==> config.mk <==
export PLATFORM = asap7
export DESIGN_NAME = fetch_queue_ctrl
export DESIGN_NICKNAME = d
export VERILOG_FILES = /design/src/rtl/fetch_queue_ctrl.sv
export SDC_FILE = /design/constraint.sdc
export NUM_CORES = 1
export LEC_CHECK = 0
export ABC_AREA = 1
export CORE_MARGIN = 1.5
export CORE_UTILIZATION = 55
export CORNER = WC
export CTS_CLUSTER_SIZE = 8
export DETAILED_ROUTE_END_ITERATION = 16
export DONT_BUFFER_PORTS = 1
export PLACE_DENSITY = 0.83
export SLEW_MARGIN = 20
export SYNTH_ARGS = -nofsm -noshare
export SYNTH_HDL_FRONTEND = slang
export SYNTH_SLANG_ARGS = --single-unit
==> constraint.sdc <==
# times in ps, capacitances in fF
create_clock -name clk -period 1560 [get_ports clk]
set_clock_uncertainty 20 [all_clocks]
set_input_delay 156 -clock clk [delete_from_list [all_inputs] [get_ports clk]]
set_output_delay 156 -clock clk [all_outputs]
set_load 2 [all_outputs]
==> src/rtl/fetch_queue_ctrl.sv <==
// Instruction prefetch sequencer: fills a circular byte queue from the memory bus
// and presents the three oldest bytes (with their PC) to the decoder.
module fetch_queue_ctrl #(
  parameter int          DEPTH    = 16,
  parameter int          PTR_W    = 4,
  parameter logic [15:0] RESET_PC = 16'h0000
) (
  input  logic             clk,
  input  logic             rst,
  input  logic             fetch_en,
  input  logic             redirect_valid,
  input  logic [15:0]      redirect_pc,
  output logic             mem_req,
  output logic [15:0]      mem_addr,
  input  logic             mem_ack,
  input  logic [7:0]       mem_rdata,
  output logic [7:0]       q_byte0,
  output logic [7:0]       q_byte1,
  output logic [7:0]       q_byte2,
  output logic [PTR_W:0]   q_count,
  output logic [15:0]      q_pc,
  input  logic             dec_take,
  input  logic [1:0]       dec_len,
  output logic             flush_busy
);

  typedef enum logic [1:0] {IDLE, FETCH, DRAIN} state_t;

  localparam logic [PTR_W:0] FULL = (PTR_W+1)'(DEPTH);

  state_t           state, state_nx;
  logic [7:0]       queue [DEPTH];
  logic [PTR_W-1:0] ptr_s, ptr_e;
  logic [PTR_W:0]   count, next_count, take_len;
  logic [15:0]      fetch_addr, pc, pending_pc;
  logic             push, take_ok, can_fetch;
  logic [PTR_W-1:0] idx1, idx2;

  // A redirect cancels both push and take in its cycle; DRAIN never moves the queue.
  assign take_ok    = dec_take && (dec_len != 2'd0) && ({{(PTR_W-1){1'b0}}, dec_len} <= count)
                      && (state != DRAIN) && !redirect_valid;
  assign push       = mem_ack && (state == FETCH) && !redirect_valid;
  assign take_len   = take_ok ? {{(PTR_W-1){1'b0}}, dec_len} : '0;
  assign next_count = count + {{PTR_W{1'b0}}, push} - take_len;
  assign can_fetch  = fetch_en && (next_count < FULL);

  always_comb begin
    state_nx = state;
    case (state)
      IDLE: begin
        if (redirect_valid) state_nx = fetch_en ? FETCH : IDLE;
        else if (can_fetch) state_nx = FETCH;
      end
      FETCH: begin
        if (redirect_valid) state_nx = mem_ack ? (fetch_en ? FETCH : IDLE) : DRAIN;
        else if (mem_ack)   state_nx = can_fetch ? FETCH : IDLE;
      end
      DRAIN: begin
        if (mem_ack) state_nx = fetch_en ? FETCH : IDLE;
      end
      default: state_nx = IDLE;
    endcase
  end

  always_ff @(posedge clk or posedge rst) begin
    if (rst) begin
      state      <= IDLE;
      mem_req    <= 1'b0;
      flush_busy <= 1'b0;
      ptr_s      <= '0;
      ptr_e      <= '0;
      count      <= '0;
      fetch_addr <= RESET_PC;
      pc         <= RESET_PC;
      pending_pc <= 16'h0000;
    end else begin
      state      <= state_nx;
      mem_req    <= (state_nx == FETCH) || (state_nx == DRAIN);
      flush_busy <= (state_nx == DRAIN);
      if (redirect_valid) begin
        ptr_s <= '0;
        ptr_e <= '0;
        count <= '0;
        pc    <= redirect_pc;
        if (state == DRAIN) begin
          pending_pc <= redirect_pc;
          if (mem_ack) fetch_addr <= redirect_pc;
        end else if (state == FETCH && !mem_ack) begin
          pending_pc <= redirect_pc;
        end else begin
          fetch_addr <= redirect_pc;
        end
      end else begin
        count <= next_count;
        if (take_ok) begin
          ptr_s <= ptr_s + take_len[PTR_W-1:0];
          pc    <= pc + {14'd0, dec_len};
        end
        if (push) begin
          ptr_e      <= ptr_e + PTR_W'(1);
          fetch_addr <= fetch_addr + 16'd1;
        end
        if (state == DRAIN && mem_ack) fetch_addr <= pending_pc;
      end
    end
  end

  // Byte storage carries no reset; reads are masked by count.
  always_ff @(posedge clk) begin
    if (push) queue[ptr_e] <= mem_rdata;
  end

  assign idx1 = ptr_s + PTR_W'(1);
  assign idx2 = ptr_s + PTR_W'(2);

  assign q_byte0  = (count > (PTR_W+1)'(0)) ? queue[ptr_s] : 8'h00;
  assign q_byte1  = (count > (PTR_W+1)'(1)) ? queue[idx1]  : 8'h00;
  assign q_byte2  = (count > (PTR_W+1)'(2)) ? queue[idx2]  : 8'h00;
  assign q_count  = count;
  assign q_pc     = pc;
  assign mem_addr = fetch_addr;

endmodule

==> Word-level counts from Yosys, hierarchy flattened <==
Memory sizes are Yosys's and may differ from the RTL's.
Index checks and enable logic that the tools add are counted.
{ "op_classes": {"mux": 30, "n_eq_ne": 7, "n_reduce_logical": 20, "magnitude_cmp": 5, "add_sub_neg": 8} }
{ "op_table": {"columns": ["cell", "n"], "rows": [
  ["$mux W16", 10],
  ["$mux W8", 3],
  ["$add A16 B1 Y16 const B", 1],
  ["$add A16 B2 Y16", 1],
  ["$mux W4", 4],
  ["$mux W2", 7],
  ["$gt A5 B1 Y1 const B", 2],
  ["$logic_and A1 B1 Y1", 9],
  ["$add A4 B1 Y4 const B", 2],
  ["$reduce_bool A2 Y1", 4],
  ["$ne A3 B3 Y1 const B", 2],
  ["$pmux W2 S3", 1],
  ["$add A5 B1 Y5", 1],
  ["$gt A5 B2 Y1 const B", 1],
  ["$le A2 B5 Y1", 1],
  ["$lt A5 B5 Y1 const B", 1],
  ["$mux W5", 1],
  ["$sub A5 B2 Y5", 1],
  ["$add A4 B2 Y4", 1],
  ["$add A4 B2 Y4 const B", 1],
  ["$eq A2 B1 Y1 const B", 2],
  ["$eq A2 B2 Y1 const B", 2],
  ["$mux W1", 4],
  ["$reduce_and A3 Y1", 1],
  ["other kinds (6)", 7]
]} }
{ "totals": {"word_cells": 80, "mem_count": 1, "out_inout_bits": 63, "ff_bits": 65, "mem_bits_rw": 128} }
{ "memory_table": {"columns": ["memory", "depth", "word_bits", "rd", "rd_ports_with_merged_regs", "write_ports", "line", "source"], "rows": [
  ["queue", 16, 8, 3, 0, 1, "32", "logic [7:0] queue [DEPTH];"]
]} }

==> Longest topological paths before layout <==
Gate-level depths: netlist (run 1).
{ "depth": {"depth_word": 15, "depth_mapped": 19, "depth_no_buf": 18} }

==> Least setup slack after synthesis (run 1) <==
OpenSTA, ideal clock, no wires.
{ "synth_timing": {"path_kind": "input to register", "startpoint": "input port redirect_valid", "endpoint": "register mem_req", "path_buffers": 0, "cell_stages": 18, "t_arrival_ps": 691.8, "setup_ps": 38.1, "setup_slack_ps": 810.2, "cell_sequence": "INVx1 > NAND2x1 > AOI211x1 > NAND2x2 > INVx3 > NAND2x2 > XOR2x2 > NOR2x2 > FAx1 > INVx1 > AND3x1 > NAND3x1 > NAND2x1 > INVx2 > NAND2x2 > AOI21x1 > OAI21x1 > NAND3x1"} }
{ "synth_between": {"elab_chain_len": 12, "elab_cells_between_ends": 17, "classes_between": "add/sub: 2; order compare: 1; eq/ne: 2; mux: 7; reduce/logical: 5"} }
{ "synth_rtl": {"columns": ["element", "line", "source"], "rows": [
  ["from (decl)", "11", "input logic redirect_valid,"],
  ["$logic_not A1 Y1", "41, 42", null],
  ["$logic_and A1 B1 Y1 (on tied branches)", "42, 41", null],
  ["$add A5 B1 Y5 or $mux W2 (tied branches)", "44, 43", null],
  ["$sub A5 B2 Y5", "44", "assign next_count = count + {{PTR_W{1'b0}}, push} - take_len;"],
  ["$lt A5 B5 Y1", "45", "assign can_fetch = fetch_en && (next_count < FULL);"],
  ["$logic_and A1 B1 Y1", "45", null],
  ["$mux W1", "56", "else if (mem_ack) state_nx = can_fetch ? FETCH : IDLE;"],
  ["$mux W2", "56", null],
  ["$mux W2", "55", "if (redirect_valid) state_nx = mem_ack ? (fetch_en ? FETCH : IDLE) : DRAIN;"],
  ["$pmux W2 S3 *", "49", "case (state)"],
  ["$eq A2 B1 Y1 or $eq A2 B2 Y1 (tied branches)", "78", "mem_req <= (state_nx == FETCH) || (state_nx == DRAIN);"],
  ["$logic_or A1 B1 Y1 *", "78", null],
  ["to (signal assigned)", "78", null],
  ["to (decl)", "13", "output logic mem_req,"]
]} }
Mark *: on every way between the ends. The rest lies on a longest branch, timed or not.
A chain may end at the register's enable or synchronous reset.

==> Worst setup path in the final report (run 1) <==
{ "layout_timing": {"startpoint": "register ptr_s[1]", "endpoint": "output port q_byte1[6]"} }
{ "layout_between": {"elab_chain_len": 3} }
{ "layout_rtl": {"columns": ["element", "line", "source"], "rows": [
  ["from (decl)", "33", "logic [PTR_W-1:0] ptr_s, ptr_e;"],
  ["from (signal assigned)", "96", "ptr_s <= ptr_s + take_len[PTR_W-1:0];"],
  ["$add A4 B1 Y4", "113", "assign idx1 = ptr_s + PTR_W'(1);"],
  ["$mem_v2 Z16 W8", null, null],
  ["$mux W8", "117", "assign q_byte1 = (count > (PTR_W+1)'(1)) ? queue[idx1] : 8'h00;"],
  ["to (decl)", "18", "output logic [7:0] q_byte1,"]
]} }
No other way between the ends.

==> run summary, run 1 <==
The number of max-slew violations in the final report came out at 0. The commonest cells after synthesis are AO21x1_ASAP7_75t_R, NOR2x1_ASAP7_75t_R, INVx1_ASAP7_75t_R. In this run the number of H-tree levels came out at 4. The source of the worst hold timing path is mem_rdata[4]. The first global-routing pass estimated 6.10 mm of wire.

The TritonCTS buffer count is 17. The detailed placer's ending HPWL is 3.06 mm. TritonCTS built the clock tree. Before CTS, the worst setup slack after placement is 640 ps. The internal cell power came out at 249 µW. Dividing total power by cell area gives a power density of 2200 nW/µm². Of all nets on the critical path, the largest fanout is 36. The final-layout setup total negative slack came out at 0 ps. The leakage power came out at 2130 nW. The starting density of the core is 56.2%.

The cell count after synthesis is 1448. Of the available clock period, the critical path in the final layout requires 68.9%. Measured along the y axis, the die boundary spans 20.9 µm.

The count of inserted antenna diode cells is 0. Setup violations remaining at the end of the flow were counted as 0. The proportion of synthesized chip area in sequential cells is 34.9%.

The count of non-filler cells in the finished layout came out at 1595. The overall via count from detail_route is 13024. The worst setup path is captured at an output pin. The cell area that synthesis handed to floorplanning was 176 µm². The worst path arrival time is 900 ps. The first detailed-routing pass ran for 4 iterations.

The area of the die is 437 µm². The final count of hold timing violations came out at 0. The sequential fraction of design power came out at 40.0%. The CTS clock-pin slew for the worst setup and hold paths came out at 31 ps. The overall fraction of global-route tracks in use came out at 11.1%.

The top cell type by area accounts for 21.2% of the synthesized area. The buffer levels on the longest clock path is 2. For hold timing, the worst endpoint is queue[4][4].

The final critical-path setup slack is 484 ps. The routed length on M3 is 1.75 mm. The required time of the worst setup path is 1384 ps. 95 I/O pins were placed. The cts-stage hold buffer count is 1.

Along the worst hold path, the cell count comes to 1. The maximum number of pins on one net before global-route repair is 62. Clock latency on the worst-skew pair, taken at its later pin, is 131 ps.

The peak clock frequency supported by timing came out at 0.930 GHz. The count of instances resized after the clock tree is built came out at 0. The routability-driven placement congestion ratio is 0.632.

The async set-reset flop share out of synthesis came out at 33.3%. The post-route antenna net violation count is 0. The max-capacitance violation count came out at 0. The fraction of power spent switching nets came out at 37.7%.

The proportion of power drawn by the clock network is 22.1%. The routed design could run at a clock period as short as 1076 ps. The via count of the first global-routing pass came out at 10811.

The number of setup buffers added after CTS came out at 0. Sorting the synthesized cells by area gives the leading types as DFFHQNx1_ASAP7_75t_R, DFFASRHQNx1_ASAP7_75t_R, AO21x1_ASAP7_75t_R. After the first detailed-routing iteration, the DRC count stood at 405. The number of different library cells in the post-synthesis netlist came out at 43.

By startpoint and endpoint, the worst setup path is classified as register to output pin. The run finished with clean final reports. The register bit count reported by yosys came out at 192.

In this run the register-to-register setup slack is 710 ps. The power share of the combinational group is 37.9%. The synthesized design spends more area on one cell type than any other, namely DFFHQNx1_ASAP7_75t_R. The total number of placement rows is 65. For this run, the leading register cell type out of synthesis is DFFHQNx1_ASAP7_75t_R. Setup repair after global routing left no endpoint under its margin. The count of placed standard cells including taps is 1551.

The net count of the finished layout is 1488. The M2 routed wirelength after detailed routing is 1.48 mm. The switching power summed over all nets is 152 µW. In the final layout, the share of cells above drive strength 1 is 17.0%.

IR analysis of the VDD net gives a maximum drop of 0.000893 V. The total overflow left after global routing is 0. The DRC violations left came out at 0. The capturing point of the worst reg2reg path is mem_req.

For the worst flop-to-flop path, the logic depth is 18. The most common cell in the netlist is AO21x1_ASAP7_75t_R. Summed over all nets, wire length on M4 after detailed routing comes to 707 µm.

STA classifies the critical path startpoint as a register. The placeable core region is 314 µm². The average wire per standard cell is 2.57 µm.

The cell sitting at the root of the clock tree is a BUFx4_ASAP7_75t_R. At the pin with the least slew margin, the transition time is 238 ps. The count of buffers from port buffering is 0. The average cell area after synthesis came out at 0.122 µm².

The count of synthesis-stage warnings from yosys is 1. The width of the die came out at 20.9 µm. The start of the worst register-to-register path is state[0]. The total clock sinks came out at 192. The via density per instance came out at 8.17. The tightest min-delay check is of the primary input to register type.

The total wire length came out at 4.11 mm. The headroom to the max-slew limit came out at 25.6%. The layout overhead on the synthesized area is 3.84%.
==> state kept, by name, indices dropped and copies added (netlist names) <==
signal and cells:
flush_busy 1, mem_addr 16, mem_req 1, pending_pc 16, ptr_e 4, ptr_s 4, q_count 5, q_pc 16
queue 128, state 1
==> logic make-up (layout without fill, tap and decap cells) <==
group / count (synthesis) / count (layout) / share of synthesized area, %
flops: 192 / 192 / 34.9
fa+ha+maj: 4 / 4 / 0.463
buf+inv: 287 / 241 / 9.52
xor+xnor: 20 / 20 / 1.82
simple gates: 439 / 439 / 22.7
compound gates: 505 / 505 / 30.5
other cells: 1 / 64 / 0.0248
==> per-stage QoR <==
step	util [%]	instance area, µm²	hold slack, ps	power [mW]
final	58.3	183	10.2	0.403
after global routing	58.3	183	2.45	0.415
after CTS	58.0	182	0.708	0.403
after detailed placement	56.0	176	67.6	0.317
after global placement	55.8	175	62.9	0.314
after floorplan	-	179	60.1	0.302
==> power by group through the flow <==
stage / clock, mW / sequential (mW) / combinational [mW]
2_1_floorplan: 0 / 0.161 / 0.140
4_1_cts: 0.0890 / 0.161 / 0.153
3_5_place_dp: 0 / 0.165 / 0.152
3_3_place_gp: 0 / 0.164 / 0.150
5_1_grt: 0.0931 / 0.162 / 0.160
6_report: 0.0890 / 0.161 / 0.153
==> per-layer routing <==
| metal | global-route usage (%) | vias up | part of all wire (%) |
|---|---|---|---|
| M7 | 0 | - | 0 |
| M3 | 19.2 | 1122 | 43 |
| M2 | 28.3 | 6983 | 36 |
| M4 | 4.35 | 138 | 17 |
| M5 | 3.08 | 0 | 4.1 |
| M6 | 0 | 0 | 0 |
| M1 | - | 4781 | - |
==> critical path, cell delays in order (launching register included) <==
cell	delay, ps
DFFASRHQNx1_ASAP7_75t_R	82
BUFx2_ASAP7_75t_R	108
INVx1_ASAP7_75t_R	128
NOR2x1_ASAP7_75t_R	28
BUFx2_ASAP7_75t_R	106
INVx1_ASAP7_75t_R	105
OA22x2_ASAP7_75t_R	67
OA211x2_ASAP7_75t_R	53
OR3x1_ASAP7_75t_R	47
AOI21x1_ASAP7_75t_R	32
==> worst max path at each step <==
stage	from	cells after the start	to
floorplan	redirect_valid	18	mem_req
global placement	ptr_s[1]	9	q_byte1[6]
detailed placement	ptr_s[1]	9	q_byte1[6]
CTS	ptr_s[1]	9	q_byte1[6]
global route	ptr_s[1]	9	q_byte1[6]
finish	ptr_s[1]	9	q_byte1[6]
==> layout by cell type, fill, tap and decap left out, types with 5 or more instances in the layout <==
cell type                count
NOR2x1_ASAP7_75t_R         228
OA21x2_ASAP7_75t_R          71
INVx1_ASAP7_75t_R          165
TIEHIx1_ASAP7_75t_R         64
AO221x1_ASAP7_75t_R         30
AOI221x1_ASAP7_75t_R         5
AO22x1_ASAP7_75t_R          53
BUFx4f_ASAP7_75t_R          10
NAND2x1_ASAP7_75t_R         71
DFFASRHQNx1_ASAP7_75t_R     64
DFFHQNx1_ASAP7_75t_R       128
AOI21x1_ASAP7_75t_R         29
OR3x1_ASAP7_75t_R           35
OAI21x1_ASAP7_75t_R         18
NAND3x1_ASAP7_75t_R          8
OA211x2_ASAP7_75t_R         21
AO21x1_ASAP7_75t_R         244
AOI22x1_ASAP7_75t_R         21
INVx3_ASAP7_75t_R            5
NOR3x1_ASAP7_75t_R           5
BUFx10_ASAP7_75t_R          16
XOR2x2_ASAP7_75t_R          19
INVx2_ASAP7_75t_R            9
AND2x2_ASAP7_75t_R          42
BUFx2_ASAP7_75t_R           15
AND3x1_ASAP7_75t_R          35
OA22x2_ASAP7_75t_R           5
==> layout make-up <==
type,instances,area [µm²]
timing repair buffer,31,2.97
fill,1514,131
tap,130,3.79
sequential,192,61.6
clock inverter,13,2.42
inverter,178,8.05
tie,64,2.80
clock buffer,19,3.56
multi-input combinational,968,97.8
Note: power is estimated with default switching activity, not from simulation.
==> inputs of run 2 (changes only) <==
--- a/config.mk
+++ b/config.mk
@@ -12,7 +12,7 @@
 export CTS_CLUSTER_SIZE = 8
 export DETAILED_ROUTE_END_ITERATION = 16
 export DONT_BUFFER_PORTS = 1
-export PLACE_DENSITY = 0.83
+export PLACE_DENSITY = 0.86
 export SLEW_MARGIN = 20
 export SYNTH_ARGS = -nofsm -noshare
 export SYNTH_HDL_FRONTEND = slang
==> constraint.sdc (replaced) <==
# times in ps, capacitances in fF
create_clock -name clk -period 970 [get_ports clk]
set_clock_uncertainty 20 [all_clocks]
set_input_delay 97 -clock clk [delete_from_list [all_inputs] [get_ports clk]]
set_output_delay 97 -clock clk [all_outputs]
set_load 2 [all_outputs]
==> run 2 against run 1 <==
Non-clock buffer count increased by 71. Wire length is 2.2% higher. Worst hold slack worse by 4.9 ps. Utilization increased by 2.1 points. Design area rose by 3.6%. Cell count increased by 4.5%. Largest power group is now combinational cells. Setup slack worse by 420 ps. First-iteration DRC count shrank 1.7%. Flip-flop and latch count unchanged. Via count grew 3.2%. Critical path type unchanged. Clock power increased by 75%.
==> run summary, run 2 (synthesis results as in run 1) <==
The longest individual stage delay on the worst path is 134 ps (+7 ps). The worst path arrival time is 793 ps (-106 ps). The top cell types in the final layout, fill and taps aside, are AO21x1_ASAP7_75t_R, NOR2x1_ASAP7_75t_R, INVx1_ASAP7_75t_R, DFFHQNx1_ASAP7_75t_R, BUFx2_ASAP7_75t_R. The routability-driven placement congestion ratio is 0.631 (-0.14%). The ratio of cells with drive above 1 in the final layout is 20.8% (+3.8 points).

The count of placed standard cells including taps came out at 1548 (-0.19%). The post-layout instance area came out at 190 µm² (+3.6%). The maximum number of pins on one net before global-route repair is 91 (+47%). The number of setup buffers added after CTS came out at 0 (unchanged). The maximum vdd ir drop came out at 0.00145 V (+62%). The commonest non-fill, non-tap cell in the layout is AO21x1_ASAP7_75t_R. The flow ran to the end, and the final reports show no timing, DRC or antenna violations. The count of buffers from port buffering came out at 0 (unchanged). The setup violation total in the final timing report is 0 (unchanged). The number of detailed-routing iterations run before antenna repair came to 4 (unchanged). The wire length of the first global-routing pass came out at 6.31 mm (+3.4%). The headroom to the max-slew limit came out at 26.9% (+1.3 points). The cts-stage hold buffer count came out at 68 (+67). The buffer levels on the longest clock path is 2 (unchanged). The layout overhead on the synthesized area came out at 7.57%. The worst path in the final design needs a cycle of 910 ps, including I/O delays and setup. The final-layout setup total negative slack came out at 0 ps (unchanged). The final count of hold timing violations is 0 (unchanged). In this run the critical register-to-register path is captured at mem_req. The worst setup slack for register-to-register paths is 93 ps (-617 ps).

The hold path depth is 3 (+2). The actual slew at the worst max-slew pin is 234 ps (-4.24 ps). The standard cell area after detailed placement is 175 µm² (-0.22%). Among all stages on the critical path, the largest delay is contributed by NOR2x1_ASAP7_75t_R. The total clock sinks is 192 (unchanged). The worst register-to-register path begins at state[0]. The cell at the root of the clock tree is BUFx4_ASAP7_75t_R.

The overall via count from detail_route is 13447 (+3.2%). The start point of the critical path is ptr_s[1]. The leakage power came out at 2230 nW (+4.8%). The max-capacitance violation count is 0 (unchanged). The initial DRC count came out at 398 (-1.7%). The area of the die was 437 µm² (unchanged). The post-route antenna net violation count is 0 (unchanged).

The total number of placement rows came out at 65 (unchanged). The via density per instance is 8.07 (-1.2%). The number of levels the H-tree was split into came to 4 (unchanged).

The width of the die is 20.9 µm (unchanged). The power density relative to cell area was 3580 nW/µm² (+63%). Static timing analysis puts the maximum clock frequency at 1.10 GHz. The overall fraction of global-route tracks in use is 11.5% (+0.34 points). The tightest min-delay check is of the primary input to register type. The count of inserted antenna diode cells is 0 (unchanged). The number of max-slew violations in the final report came out at 0 (unchanged). The vertical die dimension is 20.9 µm (unchanged). The final layout net count came out at 1559 (+4.8%). The utilization of the core after routing came out at 60.4% (+2.1 points). The signal on the critical path passes through BUFx2 -> NOR2x1 -> NOR2x2 -> INVx2 -> OA22x2 -> OA211x2 -> OR3x1 -> AOI21x1.

In this run the worst setup path terminates at q_byte1[6]. The starting density of the core is 56.2% (unchanged). The total I/O pin count came out at 95 (unchanged).

The CTS clock-pin slew for the worst setup and hold paths is 31 ps (about the same). The final global-route overflow total came to 0 (unchanged). The detailed placer's ending HPWL is 3.02 mm (-1.5%). The required time of the worst setup path is 853 ps (-531 ps). The total wire length is 4.20 mm (+2.2%). The TritonCTS buffer count is 17 (unchanged). The top register by number of flip-flops is queue.

The placeable core region came to 314 µm² (unchanged). The via count of the first global-routing pass is 11622 (+7.5%). The highest net fanout along the worst path came out at 32 (-11%). The clock latency at the later pin of the worst-skew pair came out at 131 ps (about the same). The worst hold margin is 5.25 ps (-4.91 ps). Setup repair after global routing left no endpoint under its margin. The depth of the most critical reg-to-reg path is 20 (+2).

The total of fill cells in the finished design came to 1486 (-1.8%). The average wire per standard cell came out at 2.52 µm (-2.1%). The flip-flop count of the largest register, all copies and words added is 128 (unchanged). TritonCTS built the clock tree.

The setup path with the least slack is of type register to output pin. The final critical path takes up 93.9% of the cycle. The count of non-filler cells in the finished layout came out at 1666 (+4.5%). The critical path capture point type is an output pin. The worst setup path is launched from a register.

The DRC violations left came out at 0 (unchanged).
==> run 2: cell count changes in the layout (fill, tap and decap cells not counted), moves of 2 or more <==
cell,delta
INVx6_ASAP7_75t_R,+3
INVx5_ASAP7_75t_R,-4
BUFx2_ASAP7_75t_R,+64
BUFx6f_ASAP7_75t_R,+4
BUFx10_ASAP7_75t_R,+2
==> run 2: worst max-delay path, delay by kind of cell (launching register included) <==
kind | cells | cell delay [ps]
compound gates | 3 | 139
flops | 1 | 122
buf+inv | 2 | 164
simple gates | 3 | 233
==> run 2: power breakdown <==
part           switching [mW]  internal [mW]
clock                  0.0791         0.0771
combinational           0.144          0.117
sequential             0.0317          0.227
total                   0.255          0.421
==> run 2: stage by stage <==
step                      power [mW]  worst slack (ps)
after floorplan                0.484               234
after global placement         0.503               178
after detailed placement       0.508               154
after CTS                      0.676              66.4
after global routing           0.697              34.3
final                          0.679              59.7
==> run 2: worst min path at each step <==
| stage | startpoint | to | slack (ps) |
|---|---|---|---|
| 3_3_place_gp | mem_addr[7] | mem_addr[7] | 62 |
| 3_5_place_dp | mem_addr[7] | mem_addr[7] | 65 |
| 5_1_grt | redirect_pc[11] | pending_pc[11] | 0.08 |
| 4_1_cts | redirect_pc[7] | pending_pc[7] | 0.4 |
| 2_1_floorplan | mem_addr[7] | mem_addr[7] | 60 |
| 6_report | redirect_pc[7] | pending_pc[7] | 5 |
==> run 2: per-layer routing <==
metal / GRT usage (%) / wire length (µm) / vias up
M7: 0 / 0 / -
M6: 0 / 4 / 2
M5: 2.19 / 125 / 6
M4: 4.25 / 751 / 148
M3: 22.1 / 1940 / 1198
M2: 27.5 / 1380 / 7170
M1: - / - / 4923
==> run 2: area by class of cell <==
type	count	area, µm²	area share, %
Multi-Input combinational cell	968	97.8	51.6
Sequential cell	192	61.6	32.5
Timing Repair Buffer	102	8.59	4.53
Inverter	178	8.05	4.24
Clock buffer	19	4.01	2.11
Tap cell	130	3.79	2.00
Clock inverter	13	2.93	1.55
Tie cell	64	2.80	1.48
==> inputs of run 3 (changes only) <==
--- a/config.mk
+++ b/config.mk
@@ -7,12 +7,12 @@
 export LEC_CHECK = 0
 export ABC_AREA = 1
 export CORE_MARGIN = 1.5
-export CORE_UTILIZATION = 55
+export CORE_UTILIZATION = 50
 export CORNER = WC
 export CTS_CLUSTER_SIZE = 8
 export DETAILED_ROUTE_END_ITERATION = 16
 export DONT_BUFFER_PORTS = 1
-export PLACE_DENSITY = 0.86
+export PLACE_DENSITY = 0.8
 export SLEW_MARGIN = 20
 export SYNTH_ARGS = -nofsm -noshare
 export SYNTH_HDL_FRONTEND = slang
==> run 3 against run 2 <==
Sequential power hardly changed. Flip-flop and latch count unchanged. First-iteration DRC count is 8.0% lower. Wire length rose by 0.12%. Cell count rose by 0.96%. Via count shrank 1.7%. Clock power hardly changed. Combinational power barely moved. Power down 0.12%. Largest power group unchanged.
==> run summary, run 3 (synthesis results as in run 1) <==
The run finished with clean final reports. The width of the die came to 21.8 µm (+4.2%). The starting density of the core is 50.5% (-5.7 points). The clock period minus worst slack is 921 ps (+10.6 ps). The final critical-path setup slack came to 49.0 ps (-10.6 ps).

The peak clock frequency supported by timing came out at 1.09 GHz (-1.2%). The worst setup path is of the register to output pin kind. The overall fraction of global-route tracks in use is 10.5% (-0.98 points).

The initial DRC count came to 366 (-8.0%). The highest net fanout along the worst path came to 64 (+100%). The power density relative to cell area is 3580 nW/µm² (about the same). The worst path arrival time is 804 ps (+11 ps). The final global-route overflow total is 0 (unchanged). For this design, the slowest cell found on the critical path is NOR2x1_ASAP7_75t_R. Leaving out fill and tap cells, the most frequent cell in the layout is AO21x1_ASAP7_75t_R. The detailed placer's ending HPWL is 3.05 mm (+1.1%).

The setup slack at placement came out at 162 ps (+8.65 ps). STA classifies the critical path startpoint as a register. The total I/O pin count is 95 (unchanged). The total wire length is 4.20 mm (+0.12%). Setup repair after global routing left no endpoint under its margin.

The flip-flop count of the largest register, all copies and words added came out at 128 (unchanged). The M2 routed wirelength after detailed routing is 1.51 mm (+9.4%). The final count of hold timing violations came out at 0 (unchanged). The setup violation total in the final timing report came out at 0 (unchanged). TritonCTS built the clock tree. The longest individual stage delay on the worst path came out at 132 ps (-2 ps). The number of setup buffers added after CTS is 0 (unchanged).

The number of levels the H-tree was split into was 4 (unchanged). The headroom to the max-slew limit came out at 26.2% (-0.72 points). The buffer levels on the longest clock path was 2 (unchanged). The overall via count from detail_route was 13220 (-1.7%). The total number of placement rows is 69 (+6.2%). The count of inserted antenna diode cells is 0 (unchanged). The final-layout setup total negative slack came out at 0 ps (unchanged). The via count of the first global-routing pass came out at 11377 (-2.1%). The post-route antenna net violation count is 0 (unchanged). The library cells used most frequently in the layout, excluding fill and tap cells, are AO21x1_ASAP7_75t_R, NOR2x1_ASAP7_75t_R, INVx1_ASAP7_75t_R, DFFHQNx1_ASAP7_75t_R, BUFx2_ASAP7_75t_R. The worst hold path belongs to the class primary input to register. The layout overhead on the synthesized area is 7.49% (about the same). The buffer and inverter count on the worst path came out at 2 (unchanged). The TritonCTS buffer count came out at 17 (unchanged).

The combined area of the multi-input logic cells is 97.8 µm² (unchanged). The final clock period utilization by the worst path is 94.9% (+1.1 points). The maximum number of pins on one net before global-route repair came out at 65 (-29%). Ranked by flip-flop count, first place goes to queue. The required time of the worst setup path is 853 ps (about the same). The placeable core region is 349 µm² (+11%). The count of buffers from port buffering is 0 (unchanged). The wire length of the first global-routing pass came out at 6.32 mm (+0.14%). CTS placed an instance of BUFx4_ASAP7_75t_R at the clock tree root. The max-capacitance violation count is 0 (unchanged). The maximum vdd ir drop is 0.00151 V (+4.7%).

The total clock sinks came out at 192 (unchanged). The number of max-slew violations in the final report is 0 (unchanged). The vertical die dimension came out at 21.8 µm (+4.2%). The register cell area after layout came out at 61.6 µm² (unchanged). The total of fill cells in the finished design is 1701 (+14%). The actual slew at the worst max-slew pin is 236 ps (+2.32 ps). The critical path capture point type is an output pin. The final layout net count is 1567 (+0.51%). The leakage power is 2250 nW (+0.85%). The DRC violations left is 0 (unchanged). The CTS clock-pin slew for the worst setup and hold paths is 25 ps (-6 ps). The via density per instance came out at 7.86 (-2.6%). The number of detailed-routing iterations run before antenna repair is 6 (+2). The clock latency at the later pin of the worst-skew pair is 131 ps (about the same). The kind of cell adding the most delay to the critical path is buffers and inverters. The worst hold margin came out at 7.94 ps (+2.69 ps). The area of the die came to 474 µm² (+8.5%). The routability-driven placement congestion ratio came out at 0.615 (-2.5%). The routed length on M3 is 1.95 mm (+0.67%). The ratio of cells with drive above 1 in the final layout is 21.2% (+0.41 points).

The M4 wire length came out at 611 µm (-19%). The signal on the critical path passes through BUFx5 -> NOR2x1 -> INVx1 -> OA22x2 -> OA211x2 -> OR3x1 -> AOI21x1. The average wire per standard cell came out at 2.50 µm (-0.83%).
[run 3: changes by cell type in the layout (fill, tap and decap cells not counted), sizes merged]
cell | before | now
INV | 184 | 182
CKINVDC | 7 | 1
BUF | 121 | 137
[run 3: worst paths after layout]
check	to	slack [ps]	cells past startpoint	startpoint
max reg2reg	mem_req	101	20	state[0]
max in group asynchronous	q_pc[7]	777	6	rst
max	q_byte1[6]	49	7	ptr_s[0]
min in group asynchronous	pending_pc[13]	16	4	rst
min reg2reg	mem_addr[7]	64	1	mem_addr[7]
min	q_pc[1]	8	3	dec_len[1]
[run 3: final cells by class]
type                            instances  area share (%)
Multi-Input combinational cell        968            51.6
Sequential cell                       192            32.5
Timing Repair Buffer                  110            4.90
Inverter                              178            4.25
Clock buffer                           27            2.76
Tap cell                              138            2.12
Tie cell                               64            1.48
Clock inverter                          5           0.339
[run 3: worst min-delay path, cell delays in order]
cell and delay [ps]:
FAx1_ASAP7_75t_R 25, INVx1_ASAP7_75t_R 17, AO221x1_ASAP7_75t_R 40
[run 3: repair_timing]
action                                  CTS  global route
endpoints found under the setup margin    0             0
endpoints found under the hold margin   137            18
hold buffers                             67            10
[run 3: layer usage]
layer / part of all wire, % / vias to the layer above / global-route usage [%]
M5: 3.1 / 2 / 2.43
M7: 0 / - / 0
M3: 46 / 1004 / 20.1
M4: 15 / 130 / 3.84
M6: 0 / 0 / 0
M2: 36 / 7145 / 24.9
M1: - / 4939 / -
[run 3: power by group]
part	leakage (nW)	switching (mW)	internal, mW
Sequential	513	0.0314	0.228
Combinational	1630	0.143	0.117
Clock	114	0.0675	0.0891
[run 3: stage by stage]
| stage | cells | cell area, µm² | util (%) | power [mW] |
|---|---|---|---|---|
| after floorplan | 1511 | 179 | - | 0.484 |
| after global placement | 1555 | 175 | 50.3 | 0.503 |
| after detailed placement | 1561 | 176 | 50.5 | 0.507 |
| after CTS | 1660 | 187 | 53.6 | 0.675 |
| after global routing | 1682 | 189 | 54.3 | 0.698 |
| final | 1682 | 189 | 54.3 | 0.678 |
